## src/rtl/conv_pix_src.sv

```systemverilog
// Frame pixel source: reads one IMG_W x IMG_H frame in raster order and streams it with sof/eol/eof markers.
// Optional test-pattern mode via CONV_PIX_SRC_TEST_PATTERN_EN (adds tp_sel, pixel = {row[7:0], col[7:0]}).
module conv_pix_src #(
    parameter int unsigned IMG_W  = 640,
    parameter int unsigned IMG_H  = 480,
    parameter int unsigned ADDR_W = 19,
    parameter int unsigned HBLANK = 4
) (
    input  logic              clk,
    input  logic              rst_n,
    input  logic              start,
    input  logic [ADDR_W-1:0] base_addr,
`ifdef CONV_PIX_SRC_TEST_PATTERN_EN
    input  logic              tp_sel,
`endif
    output logic              mem_rd_en,
    output logic [ADDR_W-1:0] mem_addr,
    input  logic [15:0]       mem_rdata,
    output logic [15:0]       pix_data,
    output logic              pix_en,
    input  logic              pix_ready,
    output logic              pix_sof,
    output logic              pix_eol,
    output logic              pix_eof,
    output logic              busy,
    output logic              done
);

    localparam int unsigned COL_W = (IMG_W > 1) ? $clog2(IMG_W) : 1;
    localparam int unsigned ROW_W = (IMG_H > 1) ? $clog2(IMG_H) : 1;
    localparam int unsigned HB_W  = (HBLANK > 1) ? $clog2(HBLANK) : 1;

    typedef enum logic [1:0] {IDLE, LINE, BLANK, DRAIN} state_t;

    typedef struct packed {
        logic [15:0] data;
        logic        sof;
        logic        eol;
        logic        eof;
    } pix_t;

    state_t            state_q, state_d;
    logic [COL_W-1:0]  col_q, col_d;
    logic [ROW_W-1:0]  row_q, row_d;
    logic [HB_W-1:0]   hb_q, hb_d;
    logic              start_acc;

    logic              inf_v;
    pix_t              inf_q;
    logic              head_v, tail_v;
    pix_t              head_q, tail_q;
    pix_t              cur_ent, push_ent;

    logic              pop, room, issue;
    logic [2:0]        occ;
    logic              tp_q;

`ifdef CONV_PIX_SRC_TEST_PATTERN_EN
    // Pattern select is frozen for the whole frame.
    always_ff @(posedge clk or negedge rst_n) begin
        if (!rst_n)         tp_q <= 1'b0;
        else if (start_acc) tp_q <= tp_sel;
    end
`else
    assign tp_q = 1'b0;
`endif

    assign pix_en   = head_v;
    assign pix_data = head_q.data;
    assign pix_sof  = head_q.sof;
    assign pix_eol  = head_q.eol;
    assign pix_eof  = head_q.eof;

    // Issue only when the buffer can absorb everything already requested plus this read.
    always_comb begin
        pop       = head_v & pix_ready;
        occ       = 3'(head_v) + 3'(tail_v) + 3'(inf_v);
        room      = pop ? (occ < 3'd3) : (occ < 3'd2);
        issue     = (state_q == LINE) && room;
        mem_rd_en = issue & ~tp_q;
        done      = (state_q == DRAIN) && pop && head_q.eof;

        cur_ent.data = {8'(row_q), 8'(col_q)};
        cur_ent.sof  = (row_q == '0) && (col_q == '0);
        cur_ent.eol  = (col_q == COL_W'(IMG_W - 1));
        cur_ent.eof  = (col_q == COL_W'(IMG_W - 1)) && (row_q == ROW_W'(IMG_H - 1));

        push_ent = inf_q;
        if (!tp_q) push_ent.data = mem_rdata;
    end

    // Next-state: raster walk with per-line blanking and a final drain.
    always_comb begin
        state_d   = state_q;
        col_d     = col_q;
        row_d     = row_q;
        hb_d      = hb_q;
        start_acc = 1'b0;
        unique case (state_q)
            IDLE: begin
                if (start) begin
                    start_acc = 1'b1;
                    state_d   = LINE;
                    col_d     = '0;
                    row_d     = '0;
                end
            end
            LINE: begin
                if (issue) begin
                    if (col_q == COL_W'(IMG_W - 1)) begin
                        col_d = '0;
                        if (row_q == ROW_W'(IMG_H - 1)) begin
                            state_d = DRAIN;
                        end else begin
                            row_d   = row_q + ROW_W'(1);
                            hb_d    = '0;
                            state_d = (HBLANK == 0) ? LINE : BLANK;
                        end
                    end else begin
                        col_d = col_q + COL_W'(1);
                    end
                end
            end
            BLANK: begin
                hb_d = hb_q + HB_W'(1);
                if (hb_q == HB_W'(HBLANK - 1)) state_d = LINE;
            end
            DRAIN: begin
                if (pop && head_q.eof) state_d = IDLE;
            end
            default: state_d = IDLE;
        endcase
    end

    always_ff @(posedge clk or negedge rst_n) begin
        if (!rst_n) begin
            state_q  <= IDLE;
            col_q    <= '0;
            row_q    <= '0;
            hb_q     <= '0;
            mem_addr <= '0;
            busy     <= 1'b0;
        end else begin
            state_q <= state_d;
            col_q   <= col_d;
            row_q   <= row_d;
            hb_q    <= hb_d;
            if (start_acc)  mem_addr <= base_addr;
            else if (issue) mem_addr <= mem_addr + ADDR_W'(1);
            if (start_acc)  busy <= 1'b1;
            else if (done)  busy <= 1'b0;
        end
    end

    // One-deep read pipeline followed by a head/tail two-entry buffer.
    always_ff @(posedge clk or negedge rst_n) begin
        if (!rst_n) begin
            inf_v  <= 1'b0;
            inf_q  <= '0;
            head_v <= 1'b0;
            head_q <= '0;
            tail_v <= 1'b0;
            tail_q <= '0;
        end else begin
            inf_v <= issue;
            if (issue) inf_q <= cur_ent;
            if (pop) begin
                if (tail_v) begin
                    head_q <= tail_q;
                    tail_v <= inf_v;
                    if (inf_v) tail_q <= push_ent;
                end else begin
                    head_v <= inf_v;
                    if (inf_v) head_q <= push_ent;
                end
            end else if (inf_v) begin
                if (!head_v) begin
                    head_v <= 1'b1;
                    head_q <= push_ent;
                end else begin
                    tail_v <= 1'b1;
                    tail_q <= push_ent;
                end
            end
        end
    end

endmodule

```

## config.mk

```make
export PLATFORM = asap7
export DESIGN_NAME = conv_pix_src
export DESIGN_NICKNAME = d
export VERILOG_FILES = /design/src/rtl/conv_pix_src.sv
export SDC_FILE = /design/constraint.sdc
export NUM_CORES = 1
export LEC_CHECK = 0
export BUFFER_PORTS_ARGS = -buffer_cell BUFx4_ASAP7_75t_R
export CORE_ASPECT_RATIO = 0.8
export CORE_MARGIN = 1.5
export CORE_UTILIZATION = 59
export CORNER = BC
export DETAILED_ROUTE_END_ITERATION = 12
export PLACE_DENSITY_LB_ADDON = 0.3
export SLEW_MARGIN = 20
export SYNTH_ARGS = -nofsm -noshare
export SYNTH_HDL_FRONTEND = slang
export SYNTH_SLANG_ARGS = --single-unit
export TNS_END_PERCENT = 50
```

## constraint.sdc

```tcl
# times in ps, capacitances in fF
create_clock -name clk -period 400 [get_ports clk]
set_input_delay 80 -clock clk [delete_from_list [all_inputs] [get_ports clk]]
set_output_delay 80 -clock clk [all_outputs]
set_load 2 [all_outputs]
```

* Word-level counts from Yosys, hierarchy flattened *
Index checks and enable logic that the tools add are counted.

operators by class
  $add $sub $neg = 6
  equality and inequality tests = 16
  order comparisons = 2
  bitwise gates (word level) = 1
  reductions and logical operators = 24
  multiplexer cells = 43

operators by type and width
  kind                   number
  $mux 19                11
  $mux 9                 4
  $mux 10                3
  $pmux 10 s2            1
  $add 19x1->19 const B  1
  $pmux 9 s2             1
  $mux 2                 8
  $ne 2x2->1 const B     8
  $reduce_bool 2->1      7
  $mux 1                 13
  $add 10x1->10 const B  1
  $eq 10x10->1 const B   1
  $logic_not 10->1       1
  $reduce_and 5->1       2
  $add 9x1->9 const B    1
  $eq 9x9->1 const B     1
  $logic_not 9->1        1
  $pmux 2 s4             1
  $reduce_and 4->1       2
  $eq 2x2->1 const B     3
  $logic_and 1x1->1      6
  $lt 3x2->1 const B     2
  $reduce_and 3->1       2
  $ne 2x1->1 const B     2
  other kinds (8)        9

storage, ports and cells
  output and inout port bits = 42
  register bits = 87
  bits of input ports = 39

* Logic depth before layout (Yosys ltp) *
Gate-level depths: netlist of the first run.

  word-level depth = 7
  mapped depth = 8

* Least setup slack after synthesis of the first run *
OpenSTA, ideal clock, no wires.

  path kind = input-to-output
  from = in pix_ready
  to = out mem_rd_en
  arrival time = 141.2 ps
  setup slack = 178.8 ps
  stages = 3
  cell sequence = OAI22x1 AO211x2 INVx1

on the way
  longest elaborated chain between the ends = 3

ends and longest elaborated chain
  item                RTL line  RTL
  start: declaration  21        input logic pix_ready,
  $and 1x1->1         76        pop = head_v & pix_ready;
  $mux 1              78        room = pop ? (occ < 3'd3) : (occ < 3'd2);
  $logic_and 1x1->1   79        issue = (state_q == LINE) && room;
  end: declaration    16        output logic mem_rd_en,

Every way passes these cells.

* Final worst setup path of the first run *
  from = reg state_q[1]
  to = out mem_rd_en

on the way
  longest elaborated chain between the ends = 2

ends and longest elaborated chain
  item                      RTL line  RTL
  start: declaration        42        state_t state_q, state_d;
  start signal: assignment  144       state_q <= state_d;
  $eq 2x1->1                79
  $logic_and 1x1->1         79

Every way passes these cells.

==> impl_metrics.env, run 1 <==
export IMPL_ys_ff_latch=87
export IMPL_rsz0062_at_grt="false"
export IMPL_numClockSinks=87
export IMPL_post_drt_wl_per_cell_um=1.83
export IMPL_die_area_um2=190
export IMPL_finClkSkew_ps=3.73
export IMPL_maxSlewHeadroom_pct=40.0
export IMPL_worst_slew_pin_transition_ps=192
export IMPL_clockRootBuffer="BUFx4"
export IMPL_synthesis_instances=476
export IMPL_htreeDepth=3
export IMPL_yosys_top_cells_area="DFFASRHQNx1 (48%), AO21x1 (6.4%), OA211x2 (5.1%), NAND2x1 (4.7%), INVx1 (4.0%)"
export IMPL_powerDensity_mw_per_mm2=17000
export IMPL_die_width_um=15.0
export IMPL_p_leak_nw=41.4
export IMPL_cp_common_cell="INVx1"
export IMPL_hold_start="pix_data[4]$_DFFE_PN0P_"
export IMPL_rows=35
export IMPL_yosysTopAreaCellShare_pct=48.3
export IMPL_regArea_um2=33.0
export IMPL_vias=4984
export IMPL_portBuffers=80
export IMPL_drc=0
export IMPL_clock_latency_ps=49
export IMPL_grt_overflow_total=0
export IMPL_start_util_pct=60.2
export IMPL_setup_viol_count_final=0
export IMPL_critPathMaxFanout=7
export IMPL_synth_distinct_cells=32
export IMPL_async_flop_share_pct=100
export IMPL_syn_area_um2=68.2
export IMPL_place_congestion=0.529
export IMPL_hold_buffers=0
export IMPL_vias_per_cell=7.08
export IMPL_hold_violations=0
export IMPL_min_path_type="register to register"
export IMPL_clk_pin_slew_ps=20
export IMPL_core_um2=113
export IMPL_dp_hpwl_um=923
export IMPL_r2r_start="state_q[1]$_DFFE_PN0P_"
export IMPL_clock_fmax_mhz=3380
export IMPL_timing_worst_setup_path_type="register to output pin"
export IMPL_status="complete, no violations"
export IMPL_clockBufferDepth=2
export IMPL_cts_tree="done"
export IMPL_n_antenna_cell=0
export IMPL_start_kind="register"
export IMPL_path_cells="INVx1 > AO211x2 > INVx1 > BUFx4"
export IMPL_required_ps=320
export IMPL_dr_first_iter_drc_count=117
export IMPL_max_cap_viol_count=0
export IMPL_cts_setup_buffers=0
export IMPL_ioPinCount=81
export IMPL_syn_to_final_growth_pct=20.3
export IMPL_slowest_delay_ps=60
export IMPL_synth_seq_area_share_pct=48.3
export IMPL_fill_cells=566
export IMPL_fin_nets=669
export IMPL_multi_input_area_um2=30.4
export IMPL_arrival_ps=216
export IMPL_wl_um=1290
export IMPL_die_y_um=12.6
export IMPL_dr_pass1_iters=4
export IMPL_grt_max_degree=88
export IMPL_fin_tns_setup_ps=0
export IMPL_cp_slowest_cell="DFFASRHQNx1"
export IMPL_grt_pass1_vias=4487
export IMPL_layout_drive_gt1_share_pct=27.3
export IMPL_slew_violations=0
export IMPL_period_share_pct=74.1
export IMPL_yosys_area_top_type="DFFASRHQNx1"
export IMPL_numCtsBuffers=9
export IMPL_cts_resized=0
export IMPL_synth_warning_count=1
export IMPL_synth_top_flop_cell="DFFASRHQNx1"
export IMPL_period_minus_slack_ps=296
export IMPL_final_antenna_net_count=0
export IMPL_regToRegSetupSlack_ps=138
export IMPL_syn_area_per_cell_um2=0.143
export IMPL_end_kind="output pin"
export IMPL_grt_pass1_wl_um=2150
export IMPL_utilization_pct=72.5
export IMPL_cp_startpoint="state_q[1]$_DFFE_PN0P_"
export IMPL_worst_ir_drop_vdd_v=0.00434
export IMPL_grt_use_total_pct=8.40
==> critical path: cells and delay by family, from the launching register on <==
family,cells,cell delay [ps]
buf+inv,3,79
flops,1,60
compound gates,1,27
==> Yosys cell counts, types with 10 or more instances <==
master / number
DFFASRHQNx1: 87
AND3x1: 11
AOI21x1: 21
OAI21x1: 12
INVx1: 62
AND2x2: 13
BUFx2: 24
OR2x2: 13
OR3x1: 27
OR4x1: 10
AO21x1: 50
NAND2x1: 37
OA211x2: 30
NOR2x1: 28
==> path summary, 6_finish.rpt <==
kind,to,cells after the start
min in group asynchronous,pix_data[13]$_DFFE_PN0P_,1
min,pix_data[4]$_DFFE_PN0P_,1
max in group asynchronous,row_q[2]$_DFFE_PN0P_,1
min reg2reg,pix_data[4]$_DFFE_PN0P_,1
max,mem_rd_en,4
max reg2reg,hb_q[1]$_DFFE_PN0P_,6
==> routing by layer <==
metal  vias to the layer above  global-route usage [%]  routed length [um]
M1                        1841                       -                   -
M2                        2754                    19.2                 464
M3                         335                    16.6                 644
M4                          54                    2.94                 133
M5                           0                    2.52                  47
M6                           0                       0                   0
M7                           -                       0                   0
==> report_power, final <==
part	total, mW	internal [mW]	switching [mW]
Clock	0.197	0.0832	0.114
Combinational	0.633	0.323	0.310
Sequential	0.566	0.457	0.109
Total	1.40	0.863	0.533
==> through the flow <==
stage	setup slack, ps	power [mW]	instance area (um2)	hold slack (ps)	instances
final	104	1.40	82.1	39.1	704
after global placement	129	1.19	80.5	39.2	689
after floorplan	179	1.06	72.0	38.0	562
after CTS	105	1.40	82.1	39.4	704
after global routing	96.3	1.45	82.1	40.6	704
after detailed placement	126	1.21	80.5	39.3	689
==> final cells by class <==
class                           count  share of cell area, %
Clock buffer                       11                   1.54
Timing Repair Buffer               84                   10.4
Clock inverter                      4                  0.444
Inverter                           62                   3.30
Multi-Input combinational cell    299                   37.0
Tap cell                           70                   2.49
Tie cell                           87                   4.63
Sequential cell                    87                   40.2
==> placed cells by master, fill, tap and decap left out, types with 2 or more instances in the layout <==
| cell type | count |
|---|---|
| AND5x1 | 4 |
| BUFx8 | 2 |
| NAND3x1 | 3 |
| OA21x2 | 8 |
| DFFASRHQNx1 | 87 |
| AND3x1 | 11 |
| AOI22x1 | 3 |
| AND4x1 | 2 |
| OR4x1 | 10 |
| AO21x1 | 50 |
| INVx1 | 62 |
| NAND2x1 | 37 |
| XNOR2x2 | 7 |
| TIEHIx1 | 87 |
| BUFx3 | 3 |
| BUFx4 | 89 |
| AND2x2 | 13 |
| OR2x2 | 13 |
| NOR2x1 | 28 |
| OAI22x1 | 4 |
| AOI21x1 | 21 |
| INVx5 | 2 |
| OA211x2 | 30 |
| AOI211x1 | 2 |
| OR3x1 | 27 |
| OR5x1 | 8 |
| OAI21x1 | 12 |
==> flip-flops by register name, summed over array words and instances (netlist names), 2 cells and up <==
| name | count |
|---|---|
| mem_addr | 19 |
| tail_q | 19 |
| pix_data | 16 |
| col_q | 10 |
| row_q | 9 |
| inf_q | 3 |
| hb_q | 2 |
| state_q | 2 |
==> cells by family after synthesis <==
logic type	after synthesis	share of synthesized area, %
xor+xnor	8	1.88
other cells	1	0.0641
flops	87	48.3
simple gates	158	21.5
buf+inv	89	7.09
compound gates	133	21.1
No activity file was read; power rests on OpenSTA's default activity.
==> inputs of run 2 (changes only) <==
--- a/config.mk
+++ b/config.mk
@@ -8,7 +8,7 @@
 export BUFFER_PORTS_ARGS = -buffer_cell BUFx4_ASAP7_75t_R
 export CORE_ASPECT_RATIO = 0.8
 export CORE_MARGIN = 1.5
-export CORE_UTILIZATION = 59
+export CORE_UTILIZATION = 52
 export CORNER = BC
 export DETAILED_ROUTE_END_ITERATION = 12
 export PLACE_DENSITY_LB_ADDON = 0.3
==> constraint.sdc (replaced) <==
# times in ps, capacitances in fF
create_clock -name clk -period 270 [get_ports clk]
set_input_delay 54 -clock clk [delete_from_list [all_inputs] [get_ports clk]]
set_output_delay 54 -clock clk [all_outputs]
set_load 2 [all_outputs]
==> run 2 against run 1 <==
Sequential share of layout area down 0.31 points; cell count up 1.4%; count of clock-buffer cells in the layout unchanged; critical path depth unchanged; highest routed layer unchanged; wire length up 4.0%; worst setup slack worse by 88 ps; final area up 0.78%.
==> impl_metrics.env, run 2 (synthesis gave the netlist of run 1 again) <==
export IMPL_fill_cells=663
export IMPL_period_share_pct=94.3
export IMPL_end_kind="output pin"
export IMPL_vias_per_cell=6.97
export IMPL_die_area_um2=209
export IMPL_slew_violations=0
export IMPL_cts_tree="done"
export IMPL_timing_worst_setup_path_type="register to output pin"
export IMPL_numClockSinks=87
export IMPL_regToRegSetupSlack_ps=30
export IMPL_p_leak_nw=41.9
export IMPL_final_cells=714
export IMPL_die_width_um=15.8
export IMPL_maxSlewHeadroom_pct=32.2
export IMPL_layout_drive_gt1_share_pct=28.0
export IMPL_cts_setup_buffers=0
export IMPL_ff2ff_path_depth=5
export IMPL_ioPinCount=81
export IMPL_grt_max_degree=88
export IMPL_vias=4979
export IMPL_fin_nets=675
export IMPL_wl_um=1340
export IMPL_rows=37
export IMPL_grt_pass1_vias=4616
export IMPL_drc=0
export IMPL_r2r_end="hb_q[1]$_DFFE_PN0P_"
export IMPL_hold_buffers=0
export IMPL_dp_cells=699
export IMPL_core_um2=127
export IMPL_clockRootBuffer="BUFx4"
export IMPL_use_m4_pct=3.22
export IMPL_die_y_um=13.2
export IMPL_layout_common_cells="BUFx4 (89), DFFASRHQNx1 (87), TIEHIx1 (87)"
export IMPL_cts_resized=0
export IMPL_use_m2_pct=17.8
export IMPL_dp_hpwl_um=981
export IMPL_hold_violations=0
export IMPL_dr_pass1_iters=4
export IMPL_grt_pass1_wl_um=2200
export IMPL_min_path_type="input pin to asynchronous set/reset pin"
export IMPL_grt_use_total_pct=7.94
export IMPL_critPathMaxFanout=7
export IMPL_max_cap_viol_count=0
export IMPL_powerDensity_mw_per_mm2=25200
export IMPL_post_drt_wl_per_cell_um=1.88
export IMPL_status="complete, no violations"
export IMPL_r2r_start="col_q[0]$_DFFE_PN0P_"
export IMPL_portBuffers=80
export IMPL_htreeDepth=3
export IMPL_crit_end="mem_rd_en"
export IMPL_grt_busiest_layer="M2"
export IMPL_clock_latency_ps=49
export IMPL_gr_usage_m3_pct=15.9
export IMPL_period_minus_slack_ps=255
export IMPL_n_antenna_cell=0
export IMPL_setup_viol_count_final=0
export IMPL_required_ps=216
export IMPL_final_common_cell="BUFx4"
export IMPL_worst_slew_pin_transition_ps=217
export IMPL_worst_ir_drop_vdd_v=0.00653
export IMPL_arrival_ps=201
export IMPL_place_congestion=0.564
export IMPL_utilization_pct=65.0
export IMPL_clockBufferDepth=2
export IMPL_rsz0062_at_grt="false"
export IMPL_dr_first_iter_drc_count=142
export IMPL_final_antenna_net_count=0
export IMPL_start_kind="register"
export IMPL_fin_tns_setup_ps=0
export IMPL_clk_pin_slew_ps=19
export IMPL_cp_startpoint="state_q[1]$_DFFE_PN0P_"
export IMPL_start_util_pct=53.6
export IMPL_syn_to_final_growth_pct=21.3
export IMPL_numCtsBuffers=9
export IMPL_grt_overflow_total=0
export IMPL_finClkSkew_ps=2.94
export IMPL_clock_fmax_mhz=3930
-- run 2: final cells by class --
type	count	area [um2]	area share, %
Tap cell	74	2.16	2.61
Multi-Input combinational cell	299	30.4	36.7
Clock buffer	11	1.27	1.53
Clock inverter	4	0.365	0.440
Tie cell	87	3.81	4.60
Inverter	62	2.71	3.28
Sequential cell	87	33.0	39.9
Timing Repair Buffer	90	9.10	11.0
-- run 2: power by group --
| part | leakage (nW) | switching (mW) | internal [mW] | total (mW) |
|---|---|---|---|---|
| sequential | 10.1 | 0.161 | 0.678 | 0.839 |
| combinational | 30.6 | 0.463 | 0.487 | 0.950 |
| clock | 1.27 | 0.172 | 0.123 | 0.296 |
-- run 2: layer usage --
metal	up-vias	wire [um]
M7	-	0
M6	0	0
M5	0	43
M4	52	117
M3	267	673
M2	2807	507
M1	1853	-
-- run 2: how the worst min path moves through the flow --
stage                                  start                  endpoint  slack, ps  depth (start not counted)
floorplan                              rst_n          busy$_DFFE_PN0P_         37                          0
global placement    pix_data[11]$_DFFE_PN0P_  pix_data[11]$_DFFE_PN0P_         39                          1
detailed placement   pix_data[2]$_DFFE_PN0P_   pix_data[2]$_DFFE_PN0P_         40                          1
CTS                             base_addr[1]   mem_addr[1]$_DFFE_PN0P_         20                          2
global route                    base_addr[1]   mem_addr[1]$_DFFE_PN0P_         18                          2
finish                                 rst_n      row_q[4]$_DFFE_PN0P_         19                          1
-- run 2: critical path, stage by stage (launching register included) --
cell         delay, ps
DFFASRHQNx1         59
INVx1               28
AO211x2             32
INVx1               10
BUFx4               21
-- run 2: metrics by stage --
| step | power (mW) | setup WS [ps] | cell area [um2] | hold WS [ps] |
|---|---|---|---|---|
| global placement | 1.79 | 34.8 | 81.1 | 39.2 |
| CTS | 2.09 | 15.4 | 82.8 | 19.7 |
| floorplan | 1.56 | 57.2 | 72.0 | 37.1 |
| finish | 2.08 | 15.3 | 82.8 | 18.7 |
| detailed placement | 1.80 | 31.2 | 81.1 | 39.5 |
| global route | 2.16 | 9.54 | 82.8 | 17.5 |
==> inputs of run 3 (changes only) <==
--- a/config.mk
+++ b/config.mk
@@ -12,6 +12,7 @@
 export CORNER = BC
 export DETAILED_ROUTE_END_ITERATION = 12
 export PLACE_DENSITY_LB_ADDON = 0.3
+export REMOVE_ABC_BUFFERS = 1
 export SLEW_MARGIN = 20
 export SYNTH_ARGS = -nofsm -noshare
 export SYNTH_HDL_FRONTEND = slang
==> run 3 against run 2 <==
Clock skew increased by 0.56 ps; combinational power increased by 5.2%; sequential power decreased by 2%; count of clock-buffer cells in the layout increased by 1; register-to-register slack improved by 3 ps; non-clock buffer count increased by 6; fmax decreased by 1.2%; global-route usage increased by 0.18 points; total power increased by 2.5%; via count increased by 0.84%; critical endpoint unchanged; largest cell class unchanged.
==> impl_metrics.env, run 3 (synthesis gave the netlist of run 1 again) <==
export IMPL_fin_hold_ws_ps=20.9
export IMPL_setup_viol_count_final=0
export IMPL_clockBufferDepth=2
export IMPL_numClockSinks=87
export IMPL_powerDensity_mw_per_mm2=25600
export IMPL_utilization_pct=65.6
export IMPL_layout_common_cells="BUFx4 (89), DFFASRHQNx1 (87), TIEHIx1 (87)"
export IMPL_hold_violations=0
export IMPL_rsz0062_at_grt="false"
export IMPL_p_comb_share_pct=46.8
export IMPL_start_kind="register"
export IMPL_worst_ir_drop_vdd_v=0.00663
export IMPL_grt_use_total_pct=8.12
export IMPL_slew_violations=0
export IMPL_final_common_cell="BUFx4"
export IMPL_vias=5021
export IMPL_grt_pass1_wl_um=2250
export IMPL_place_congestion=0.560
export IMPL_wl_um=1360
export IMPL_rows=37
export IMPL_grt_max_degree=88
export IMPL_ioPinCount=81
export IMPL_syn_to_final_growth_pct=22.3
export IMPL_die_area_um2=209
export IMPL_fin_nets=681
export IMPL_die_width_um=15.8
export IMPL_dr_pass1_iters=4
export IMPL_period_minus_slack_ps=258
export IMPL_p_total_mw=2.14
export IMPL_clk_pin_slew_ps=20
export IMPL_vias_per_cell=6.97
export IMPL_grt_pass1_vias=4580
export IMPL_htreeDepth=3
export IMPL_start_util_pct=53.6
export IMPL_path_cells="OAI22x1 > AO211x2 > INVx1 > BUFx4"
export IMPL_die_y_um=13.2
export IMPL_path_buf_inv=2
export IMPL_arrival_ps=204
export IMPL_place_ws_ps=34.6
export IMPL_n_antenna_cell=0
export IMPL_final_antenna_net_count=0
export IMPL_timing_worst_setup_path_type="register to output pin"
export IMPL_switching_share_pct=37.8
export IMPL_drc=0
export IMPL_portBuffers=80
export IMPL_maxSlewHeadroom_pct=28.2
export IMPL_critPathMaxFanout=15
export IMPL_end_kind="output pin"
export IMPL_core_um2=127
export IMPL_fin_tns_setup_ps=0
export IMPL_dr_first_iter_drc_count=235
export IMPL_grt_overflow_total=0
export IMPL_clock_latency_ps=50
export IMPL_period_share_pct=95.5
export IMPL_cp_slowest_cell="DFFASRHQNx1"
export IMPL_post_drt_wl_per_cell_um=1.89
export IMPL_clock_fmax_mhz=3880
export IMPL_clockRootBuffer="BUFx4"
export IMPL_slowest_delay_ps=57
export IMPL_setup_ws_ps=12.2
export IMPL_p_seq_share_pct=38.5
export IMPL_worst_slew_pin_transition_ps=230
export IMPL_final_cells=720
export IMPL_cts_tree="done"
export IMPL_cts_resized=0
export IMPL_numCtsBuffers=9
export IMPL_crit_family="compound AO/OA/AOI/OAI gates"
export IMPL_post_dp_cell_area_um2=81.2
export IMPL_max_cap_viol_count=0
export IMPL_final_cell_area_um2=83.5
export IMPL_finClkSkew_ps=3.50
export IMPL_clkPwrFrac_pct=14.7
export IMPL_status="complete, no violations"
export IMPL_hold_buffers=0
export IMPL_min_path_type="input pin to asynchronous set/reset pin"
export IMPL_dp_cells=699
export IMPL_p_leak_nw=42.6
export IMPL_power_switching_mw=0.807
export IMPL_dp_hpwl_um=963
export IMPL_fill_cells=683
export IMPL_p_int_mw=1.33
export IMPL_required_ps=216
export IMPL_layout_drive_gt1_share_pct=28.6
run 3: cell count changes in the layout (fill, tap and decap cells not counted):
cell / before / now
BUFx3: 9 / 14
BUFx12: 0 / 2
BUFx8: 2 / 0
BUFx2: 0 / 1
BUFx6f: 1 / 2
INVx3: 1 / 0
run 3: area by class of cell:
cell class                 instances  area (um2)  area share, %
multi-input combinational        299        30.4           36.4
clock buffer                      12        1.46           1.75
clock inverter                     3       0.292          0.349
timing repair buffer              96        9.68           11.6
tap                               74        2.16           2.59
tie                               87        3.81           4.56
sequential                        87        33.0           39.5
inverter                          62        2.71           3.25
run 3: path summary, 6_finish.rpt:
path | slack, ps | to | cells past startpoint | startpoint
min in group clk | 21 | mem_addr[1]$_DFFE_PN0P_ | 2 | base_addr[1]
setup reg to reg | 33 | hb_q[1]$_DFFE_PN0P_ | 5 | col_q[1]$_DFFE_PN0P_
hold / removal | 21 | row_q[3]$_DFFE_PN0P_ | 1 | rst_n
max in group asynchronous | 181 | pix_data[2]$_DFFE_PN0P_ | 1 | rst_n
hold reg to reg | 39 | pix_data[15]$_DFFE_PN0P_ | 1 | pix_data[15]$_DFFE_PN0P_
setup / recovery | 12 | mem_rd_en | 4 | pix_en$_DFFE_PN0P_
run 3: power groups by stage:
stage	logic, mW	registers (mW)	clock network [mW]
2_1_floorplan	0.698	0.831	0
3_3_place_gp	0.949	0.839	0
3_5_place_dp	0.963	0.846	0
4_1_cts	0.966	0.833	0.319
5_1_grt	1.05	0.833	0.333
6_report	0.999	0.822	0.314
run 3: worst reg2reg max path, delay by kind of cell (launching register included):
family	cells	stage delay (ps)
AND/OR/NAND/NOR	3	127
AO/OA/AOI/OAI	2	51
flip-flops	1	57
run 3: metal layers:
layer / vias to the layer above / routed length (um) / GRT usage [%]
M1: 1865 / - / -
M2: 2755 / 493 / 18.5
M3: 336 / 669 / 15.6
M4: 65 / 149 / 3.50
M5: 0 / 51 / 2.42
M6: 0 / 0 / 0
M7: - / 0 / 0
run 3: timing repair:
| action | 4_1_cts | 5_1_grt |
|---|---|---|
| setup endpoints to repair | 0 | 1 |
| setup buffers | 0 | 6 |
| endpoints found under the hold margin | 0 | 0 |
